File: src/rtl/bpb_pkg.sv
// Shared types and defaults for the BPB update scheduler: default sizes,
// the queued update record, the scheduler state and a saturating counter helper.
package bpb_pkg;

  localparam int ENTRIES_DEF   = 64;
  localparam int TAG_WIDTH_DEF = 10;
  localparam int DEPTH_DEF     = 4;
  localparam int IDX_W_DEF     = $clog2(ENTRIES_DEF);

  typedef struct packed {
    logic [IDX_W_DEF-1:0]     idx;
    logic [TAG_WIDTH_DEF-1:0] tag;
    logic                     taken;
    logic                     mistake;
  } bpb_upd_t;

  typedef enum logic [0:0] {
    ST_RUN   = 1'b0,
    ST_CLEAR = 1'b1
  } sched_state_e;

  function automatic logic [7:0] sat_add8(input logic [7:0] a, input logic [1:0] b);
    logic [8:0] sum;
    sum = {1'b0, a} + {7'd0, b};
    sat_add8 = sum[8] ? 8'hFF : sum[7:0];
  endfunction

endpackage

File: src/rtl/bpb_upd_fifo.sv
// Two-write / one-read circular update queue. Slot order is push0 then push1;
// a flush empties the queue and overrides same-cycle pushes and pops.
module bpb_upd_fifo
  import bpb_pkg::*;
#(
  parameter int  DEPTH = DEPTH_DEF,
  parameter type T     = bpb_upd_t,
  localparam int PW    = $clog2(DEPTH),
  localparam int CW    = PW + 1
) (
  input  logic          clk,
  input  logic          reset,
  input  logic          flush,
  input  logic          push0,
  input  T              din0,
  input  logic          push1,
  input  T              din1,
  input  logic          pop,
  output T              head,
  output logic [CW-1:0] count
);

  T              mem_q [DEPTH];
  T              mem_d [DEPTH];
  logic [PW-1:0] wr_ptr_q, wr_ptr_d;
  logic [PW-1:0] rd_ptr_q, rd_ptr_d;
  logic [CW-1:0] count_q, count_d;
  logic [CW-1:0] n_push;
  T              slot0;

  // Next pointers, count and storage; a lone push1 lands in the first free slot.
  always_comb begin
    mem_d    = mem_q;
    wr_ptr_d = wr_ptr_q;
    rd_ptr_d = rd_ptr_q;
    count_d  = count_q;
    slot0    = push0 ? din0 : din1;
    n_push   = CW'(push0) + CW'(push1);
    if (flush) begin
      wr_ptr_d = '0;
      rd_ptr_d = '0;
      count_d  = '0;
    end else begin
      if (push0 || push1) begin
        mem_d[wr_ptr_q] = slot0;
      end else begin
        mem_d[wr_ptr_q] = mem_q[wr_ptr_q];
      end
      if (push0 && push1) begin
        mem_d[wr_ptr_q + PW'(1)] = din1;
      end else begin
        mem_d[wr_ptr_q + PW'(1)] = mem_q[wr_ptr_q + PW'(1)];
      end
      wr_ptr_d = wr_ptr_q + PW'(n_push);
      rd_ptr_d = rd_ptr_q + PW'(pop);
      count_d  = count_q + n_push - CW'(pop);
    end
  end

  // Pointer and occupancy registers.
  always_ff @(posedge clk) begin
    if (!reset) begin
      wr_ptr_q <= '0;
      rd_ptr_q <= '0;
      count_q  <= '0;
    end else begin
      wr_ptr_q <= wr_ptr_d;
      rd_ptr_q <= rd_ptr_d;
      count_q  <= count_d;
    end
  end

  // Payload storage; contents are only observed while count is non-zero.
  always_ff @(posedge clk) begin
    mem_q <= mem_d;
  end

  assign head  = mem_q[rd_ptr_q];
  assign count = count_q;

endmodule

File: src/rtl/bpb_update_sched.sv
// BPB write scheduler: queues retire-pipe updates in program order, drains one
// per cycle onto the BPB write port, runs full-table clear sweeps, owns mod_cfg.
module bpb_update_sched
  import bpb_pkg::*;
#(
  parameter int  ENTRIES   = ENTRIES_DEF,
  parameter int  TAG_WIDTH = TAG_WIDTH_DEF,
  parameter int  DEPTH     = DEPTH_DEF,
  localparam int IDX_W     = $clog2(ENTRIES)
) (
  input  logic                 clk,
  input  logic                 reset,
  input  logic                 stall,
  input  logic                 u0_valid,
  input  logic [IDX_W-1:0]     u0_idx,
  input  logic [TAG_WIDTH-1:0] u0_tag,
  input  logic                 u0_taken,
  input  logic                 u0_mistake,
  input  logic                 u1_valid,
  input  logic [IDX_W-1:0]     u1_idx,
  input  logic [TAG_WIDTH-1:0] u1_tag,
  input  logic                 u1_taken,
  input  logic                 u1_mistake,
  output logic                 upd_ready,
  input  logic                 clear_req,
  input  logic                 mod_set,
  input  logic                 mod_val,
  output logic                 mod_cfg,
  output logic                 bpb_wen,
  output logic [IDX_W-1:0]     bpb_idx,
  output logic [TAG_WIDTH-1:0] bpb_tag,
  output logic                 bpb_taken,
  output logic                 bpb_mistake,
  output logic                 bpb_clear,
  output logic                 busy,
  output logic [7:0]           drop_cnt
);

  localparam int CW = $clog2(DEPTH) + 1;

  typedef struct packed {
    logic [IDX_W-1:0]     idx;
    logic [TAG_WIDTH-1:0] tag;
    logic                 taken;
    logic                 mistake;
  } upd_t;

  sched_state_e   state_q, state_d;
  logic [IDX_W-1:0] ptr_q, ptr_d;
  logic           mod_cfg_q, mod_cfg_d;
  logic [7:0]     drop_cnt_q, drop_cnt_d;

  upd_t           din0_s, din1_s, head_s;
  logic [CW-1:0]  count_s;
  logic           push0_s, push1_s, pop_s;
  logic [1:0]     n_drop_s;

  assign din0_s    = '{idx: u0_idx, tag: u0_tag, taken: u0_taken, mistake: u0_mistake};
  assign din1_s    = '{idx: u1_idx, tag: u1_tag, taken: u1_taken, mistake: u1_mistake};
  assign upd_ready = (state_q == ST_RUN) && (count_s <= CW'(DEPTH - 2));
  assign push0_s   = u0_valid && upd_ready;
  assign push1_s   = u1_valid && upd_ready;
  assign pop_s     = (state_q == ST_RUN) && bpb_wen;

  bpb_upd_fifo #(
    .DEPTH (DEPTH),
    .T     (upd_t)
  ) u_fifo (
    .clk   (clk),
    .reset (reset),
    .flush (clear_req),
    .push0 (push0_s),
    .din0  (din0_s),
    .push1 (push1_s),
    .din1  (din1_s),
    .pop   (pop_s),
    .head  (head_s),
    .count (count_s)
  );

  // Write port: queue head in RUN, sweep pointer in CLEAR; held off during reset.
  always_comb begin
    bpb_wen     = 1'b0;
    bpb_clear   = 1'b0;
    bpb_idx     = '0;
    bpb_tag     = '0;
    bpb_taken   = 1'b0;
    bpb_mistake = 1'b0;
    case (state_q)
      ST_RUN: begin
        if (count_s != '0) begin
          bpb_wen     = !stall && reset;
          bpb_idx     = head_s.idx;
          bpb_tag     = head_s.tag;
          bpb_taken   = head_s.taken;
          bpb_mistake = head_s.mistake;
        end else begin
          bpb_wen     = 1'b0;
        end
      end
      ST_CLEAR: begin
        bpb_wen   = !stall && reset;
        bpb_clear = !stall && reset;
        bpb_idx   = ptr_q;
      end
      default: begin
        bpb_wen = 1'b0;
      end
    endcase
  end

  // Sweep FSM, drop accounting and mode bit.
  always_comb begin
    state_d    = state_q;
    ptr_d      = ptr_q;
    mod_cfg_d  = mod_set ? mod_val : mod_cfg_q;
    n_drop_s   = 2'd0;
    case (state_q)
      ST_RUN: begin
        if (!upd_ready) begin
          n_drop_s = {1'b0, u0_valid} + {1'b0, u1_valid};
        end else begin
          n_drop_s = 2'd0;
        end
        if (clear_req) begin
          state_d = ST_CLEAR;
          ptr_d   = '0;
        end else begin
          state_d = ST_RUN;
        end
      end
      ST_CLEAR: begin
        if (clear_req) begin
          ptr_d = '0;
        end else if (!stall) begin
          if (ptr_q == IDX_W'(ENTRIES - 1)) begin
            state_d = ST_RUN;
            ptr_d   = '0;
          end else begin
            ptr_d = ptr_q + IDX_W'(1);
          end
        end else begin
          ptr_d = ptr_q;
        end
      end
      default: begin
        state_d = ST_RUN;
        ptr_d   = '0;
      end
    endcase
    drop_cnt_d = sat_add8(drop_cnt_q, n_drop_s);
  end

  // Control registers.
  always_ff @(posedge clk) begin
    if (!reset) begin
      state_q    <= ST_RUN;
      ptr_q      <= '0;
      mod_cfg_q  <= 1'b1;
      drop_cnt_q <= 8'd0;
    end else begin
      state_q    <= state_d;
      ptr_q      <= ptr_d;
      mod_cfg_q  <= mod_cfg_d;
      drop_cnt_q <= drop_cnt_d;
    end
  end

  assign busy     = (state_q == ST_CLEAR);
  assign mod_cfg  = mod_cfg_q;
  assign drop_cnt = drop_cnt_q;

endmodule
File: config.mk
export PLATFORM = asap7
export DESIGN_NAME = bpb_update_sched
export DESIGN_NICKNAME = d
export VERILOG_FILES = /design/src/rtl/bpb_pkg.sv /design/src/rtl/bpb_upd_fifo.sv /design/src/rtl/bpb_update_sched.sv
export SDC_FILE = /design/constraint.sdc
export NUM_CORES = 1
export LEC_CHECK = 0
export BUFFER_PORTS_ARGS = -buffer_cell BUFx2_ASAP7_75t_R
export CORE_MARGIN = 1
export CORE_UTILIZATION = 45
export CORNER = BC
export CTS_BUF_LIST = BUFx4_ASAP7_75t_R BUFx8_ASAP7_75t_R BUFx16f_ASAP7_75t_R
export DETAILED_ROUTE_END_ITERATION = 8
export PLACE_DENSITY_LB_ADDON = 0.12
export SYNTH_ARGS = -nofsm -noshare
export SYNTH_HDL_FRONTEND = slang
export SYNTH_SLANG_ARGS = --single-unit
File: constraint.sdc
# times in ps, capacitances in fF
create_clock -name clk -period 320 [get_ports clk]
set_input_delay 64 -clock clk [delete_from_list [all_inputs] [get_ports clk]]
set_output_delay 64 -clock clk [all_outputs]
set_load 1 [all_outputs]
==> metrics.md, run 1 <==
| Metric | Value |
|---|---|
| Netlist cell types | 36 |
| Post-layout util | 48.9% |
| Crit path arrival time | 244 ps |
| Vias in the first global route | between 6000 and 7000 |
| Port bufs | 74 |
| Nets | 810 |
| Tcrit/Tclk final | 96.4% |
| Slew HR | 67.8% |
| CP bufs+invs | 3 |
| Cts bufs inserted | 9 |
| TritonRoute pass-1 iters | 4 |
| Crit end category | output pin |
| IO Count | 75 |
| CTS H-tree lvls | 3 |
| Post-Syn Nets | 767 |
| Clk slew on worst S/H paths | 23 ps |
| Flops & latches, synth | 95 |
| # diodes | 0 |
| Clock buffer depth | 2 |
| Cell count after synthesis | 722 |
| CP startpoint kind | flip-flop |
| Setup TNS | 0 ps |
| Clock Latency Late Sink | 50 ps |
| Synth-to-Final Area Change | 7.40% |
| Fill count | 1112 |
| Register area share after synthesis | 30.8% |
| Core area | just under 200 µm² |
| PostCTS Resize Cnt | 0 |
| Synth top area cells | DFFHQNx1, NAND2x1, OA211x2 |
| Final min period | 308 ps |
| Slowest stage cell, crit path | DFFHQNx2 |
| Final wirelength | 2300 µm |
| Count leader, synth | DFFHQNx1 |
| Vias per std cell | between 8 and 9 |
| Share of the synthesized area in the top cell type | between 30% and 40% |
| DR iter-0 viols | 240 |
| Worst Hold Slack | 29.7 ps |
| Synthesized area | 90.0 µm² |
| Design Power | roughly 1.6 mW |
| Ys Warns | 1 |
| Worst slew pin tran | 103 ps |
| Final setup viols | 0 |
| Pwr/cell area | 16300 nW/µm² |
| Peak VDD IR | 3.52 mV |
| Slowest cell delay on critical path | 47 ps |
| Largest net degree at the start of global routing | 38 |
| Highest clock rate | 3.24 GHz |
| Gr usage total | 10.5% |
| Die area | 261 µm² |
| Worst path cell trace | BUFx6f, BUFx3, NAND2x1, OA211x2, OA21x2, BUFx2 |
| Antenna viol nets, final | 0 |
| Status | finished clean |
| Fin. max-slew vios | 0 |
| DP HPWL | 1570 µm |
| Row count | 52 |
| CTS tree | built |
| Synth Flop Type | DFFHQNx1 |
| Syn_area_per_cell | 0.125 µm² |
| Total vias in the final route | 7204 |
| Worst Skew | 3.44 ps |
| DR WL/cell | 2.63 µm |
| Count of final hold-check violations | 0 |
| CTS Root Buffer Type | BUFx4 |
| Die H | 16.1 µm |
| Critical Path RT | 256 ps |
| Hold WC Path Type | primary input to flip-flop |
| GRT overflow | 0 |
| Fraction of registers with async set/reset | 0% |
| Commonest cells in the netlist | DFFHQNx1, NAND2x1, INVx1 |
| Post-synth top area cell | DFFHQNx1 |
| Share of cells above drive strength 1 | 40.1% |
| Initial Util | 45.5% |
| Crit Path Max Fanout | 37 |
| Gp weighted congestion | 0.583 |
| # clock sinks | 95 |
| Die width | 16.1 µm |
| RSZ-0062 raised after global routing | no |
| MaxCap Viol Count | 0 |
| Critical path's top delay family | buffers and inverters |
| First-pass GRT wire length | 3490 µm |
| Leak pwr | roughly 63 nW |
| DR DRC count | 0 |
| Type of the worst setup path | flip-flop to output pin |
| CTS Hold Bufs | 0 |
[power breakdown]
group / total, mW / switching (mW) / internal (mW) / leakage [nW]
Combinational: 0.544 / 0.236 / 0.308 / 47.2
Clock: 0.276 / 0.164 / 0.111 / 1.33
Sequential: 0.760 / 0.104 / 0.656 / 14.7
Total: 1.58 / 0.504 / 1.08 / 63.2
[final cells by class]
cell class / instances / area (µm²) / share of cell area [%]
multi-input cells: 496 / 53.9 / 55.7
flip-flops and latches: 95 / 27.7 / 28.7
repair buffers: 96 / 7.44 / 7.69
well taps: 104 / 3.03 / 3.14
inverters: 67 / 2.93 / 3.03
clock buffers: 12 / 1.37 / 1.42
clock inverters: 4 / 0.350 / 0.362
[cell families (layout without fill, tap and decap cells)]
logic type	after synthesis	count (layout)	share of synthesized area (%)
AOI/OAI and AO/OA	280	280	37.1
xor gates and xnor gates	13	13	2.32
adders and majority gates	1	1	0.227
buffers and inverters	131	179	9.41
DFF	95	95	30.8
and+or+nand+nor	202	202	20.2
[timing repair]
item	CTS	global route
setup buffers	2	0
hold endpoints to repair	0	0
endpoints found under the setup margin	4	0
[layout by cell type (no fill, tap or decap), drive strengths merged, types with 8 or more instances in the layout]
cell / count
DFFHQN: 95
INV: 71
AO222: 19
BUF: 108
AO32: 23
OR2: 12
AND2: 51
XNOR2: 8
NAND2: 73
AOI22: 29
NOR2: 12
OA21: 48
OA211: 48
AO21: 62
OAI22: 34
AND3: 34
[path summary, 6_finish.rpt]
kind                            slack (ps)  depth (start not counted)               end          startpoint
worst max-delay path                    12                          6        bpb_tag[4]  u_fifo.rd_ptr_q[1]
worst min-delay path                    30                          3           mod_cfg             mod_set
worst max register to register          32                          5  u_fifo.mem_q[39]     u_fifo.count[2]
worst min register to register          35                          1  u_fifo.mem_q[49]    u_fifo.mem_q[49]
[registers in the layout, summed over array words and instances (netlist names)]
register / count
ptr_q: 6
u_fifo.count: 3
drop_cnt: 8
busy: 1
u_fifo.rd_ptr_q: 2
mod_cfg: 1
u_fifo.mem_q: 72
u_fifo.wr_ptr_q: 2
[metal layers]
metal	GRT usage, %	routed length, µm	vias to the layer above
M1	-	-	2692
M2	25.2	921	3954
M3	21.0	1110	477
M4	2.18	203	75
M5	2.84	65	4
M6	0	0	2
M7	0	0	-
[worst register-to-register path, stage delays in order (launching register included)]
cell	delay, ps
DFFHQNx1	57
OA211x2	59
AND2x4	42
AND2x2	41
OA21x2	52
OAI22x1	24
[per-stage QoR]
stage	setup WS (ps)	cells	instance area, µm²
2_1_floorplan	104	722	90.0
3_3_place_gp	51.5	856	94.8
3_5_place_dp	46.8	856	94.8
4_1_cts	22.3	874	96.7
5_1_grt	5.69	874	96.7
6_report	11.5	874	96.7
No activity file was read; power rests on OpenSTA's default activity.
==> inputs of run 2 (changes only) <==
--- a/config.mk
+++ b/config.mk
@@ -7,3 +7,2 @@
 export LEC_CHECK = 0
-export BUFFER_PORTS_ARGS = -buffer_cell BUFx2_ASAP7_75t_R
 export CORE_MARGIN = 1
@@ -13,2 +12,3 @@
 export DETAILED_ROUTE_END_ITERATION = 8
+export DONT_BUFFER_PORTS = 1
 export PLACE_DENSITY_LB_ADDON = 0.12
==> constraint.sdc (replaced) <==
# times in ps, capacitances in fF
create_clock -name clk -period 320 [get_ports clk]
set_input_delay 48 -clock clk [delete_from_list [all_inputs] [get_ports clk]]
set_output_delay 48 -clock clk [all_outputs]
set_load 1 [all_outputs]
==> metrics.md, run 2 (synthesis gave the netlist of run 1 again) <==
| Metric | Value |
|---|---|
| Status | finished clean |
| Area after DPL | 89.1 µm² |
| Nets | 750 |
| Port bufs | 0 |
| Type of the worst setup path | flip-flop to output pin |
| Clock Latency Late Sink | 51 ps |
| Worst path cell trace | BUFx6f, BUFx3, NAND2x1, OA211x2, OA21x2 |
| CTS H-tree lvls | 3 |
| Worst R2R Setup Slack | 39 ps |
| Design Power | 1.61 mW |
| Total vias in the final route | roughly 7100 |
| # diodes | 0 |
| Tcrit/Tclk final | 90.8% |
| Core area | 198 µm² |
| Row count | 52 |
| Antenna viol nets, final | 0 |
| Hold WC Path Type | primary input to flip-flop |
| Clock buffer depth | 2 |
| Multi-input gate area | approximately 54 µm² |
| Final wirelength | 2370 µm |
| Final WS setup | 29.5 ps |
| CTS Hold Bufs | 19 |
| Worst Skew | 4.46 ps |
| Critical Path RT | 272 ps |
| Fin. max-slew vios | 0 |
| Slowest stage cell, crit path | DFFHQNx2 |
| Fin area | 92.7 µm² |
| Commonest non-fill, non-tap cell in the layout | DFFHQNx1 |
| # clock sinks | 95 |
| Count of final hold-check violations | 0 |
| Storage element area | between 20 and 30 µm² |
| R2R Path Start | u_fifo.count[2] |
| Slowest cell delay on critical path | 66 ps |
| Depth of the worst register-to-register path | 5 |
| Most frequent cells in the layout | DFFHQNx1, NAND2x1, INVx1 |
| Final setup viols | 0 |
| Clk slew on worst S/H paths | 24 ps |
| Gr usage total | 10.8% |
| DR DRC count | 0 |
| Crit path launch | u_fifo.rd_ptr_q[1] |
| PostCTS Resize Cnt | 0 |
| GRT overflow | 0 |
| MaxCap Viol Count | 0 |
| Crit path arrival time | between 200 and 250 ps |
| Crit Path Max Fanout | 40 |
| Largest net degree at the start of global routing | 41 |
| Pwr/cell area | between 15000 and 20000 nW/µm² |
| RSZ-0062 raised after global routing | no |
| DP Worst Slack | 50.6 ps |
| Setup Buffers After CTS | 0 |
| Setup crit end | bpb_tag[0] |
| Final min period | 291 ps |
| Die H | 16.1 µm |
| Worst slew pin tran | 121 ps |
| Worst Hold Slack | 5.91 ps |
| Gp weighted congestion | around 0.58 |
| CP startpoint kind | flip-flop |
| Crit end category | output pin |
| Largest Register | u_fifo.mem_q |
| Setup TNS | 0 ps |
| Initial Util | 45.5% |
| Share of cells above drive strength 1 | 35.1% |
| CTS tree | built |
| Die area | 261 µm² |
| DR iter-0 viols | approximately 130 |
| CTS Root Buffer Type | BUFx4 |
| Synth-to-Final Area Change | 2.93% |
| First-pass GRT wire length | between 3000 and 4000 µm |
| Leak pwr | 60.2 nW |
| DP HPWL | 1560 µm |
| Number of flip-flops in the largest register | 72 |
| Cts bufs inserted | 9 |
| Slew HR | just over 60% |
| Die width | 16.1 µm |
| Peak VDD IR | 3.91 mV |
| Highest clock rate | about 3.4 GHz |
| IO Count | 75 |
| TritonRoute pass-1 iters | 4 |
| Fill count | 1005 |
| Critical R2R Capture | u_fifo.mem_q[10] |
| Vias per std cell | 8.74 |
| DR WL/cell | 2.91 µm |
| Vias in the first global route | 6303 |
run 2: cell count changes in the layout (fill, tap and decap cells not counted):
cell and change:
BUFx6f -1, BUFx4 -1, BUFx16f +3, INVx6 +1, BUFx2 -55, BUFx3 -4, INVx2 +1, BUFx8 -2
INVx5 -2
run 2: through the flow:
stage / instances / utilization, %
3_3_place_gp: 779 / 45.0
4_1_cts: 814 / 46.8
6_report: 814 / 46.8
2_1_floorplan: 722 / -
5_1_grt: 814 / 46.8
3_5_place_dp: 779 / 45.0
run 2: power breakdown:
group          leakage (nW)  internal [mW]  switching [mW]  total, mW
sequential             14.7          0.656           0.102      0.758
combinational          43.6          0.296           0.225      0.521
clock                  1.89          0.159           0.175      0.334
run 2: how the worst min path moves through the flow:
stage | startpoint | end | slack, ps | cells past startpoint
floorplan | u_fifo.mem_q[49] | u_fifo.mem_q[49] | 33 | 1
global placement | u_fifo.mem_q[49] | u_fifo.mem_q[49] | 35 | 1
finish | clear_req | u_fifo.mem_q[46] | 6 | 1
global route | clear_req | u_fifo.mem_q[42] | 3 | 1
CTS | clear_req | u_fifo.mem_q[40] | 0.5 | 1
detailed placement | u_fifo.mem_q[51] | u_fifo.mem_q[51] | 35 | 1
run 2: final cells by class:
cell class,instances,share of cell area (%)
flip-flops and latches,95,29.9
clock inverters,4,0.346
clock buffers,12,2.03
inverters,67,3.16
well taps,104,3.27
multi-input cells,496,58.1
repair buffers,36,3.16
run 2: per-layer routing:
layer / track usage (%) / wire length (µm) / vias up / part of all wire [%]
M4: 2.46 / 227 / 85 / 9.6
M6: 0 / 0 / 0 / 0
M5: 3.63 / 100 / 0 / 4.2
M7: 0 / 0 / - / 0
M1: - / - / 2572 / -
M2: 26.0 / 940 / 3968 / 40
M3: 20.6 / 1100 / 493 / 46
run 2: critical path: cells and delay by family (launching register included):
family / cells / cell delay [ps]
compound gates: 2 / 37
simple gates: 1 / 13
buf+inv: 2 / 61
flops: 1 / 66
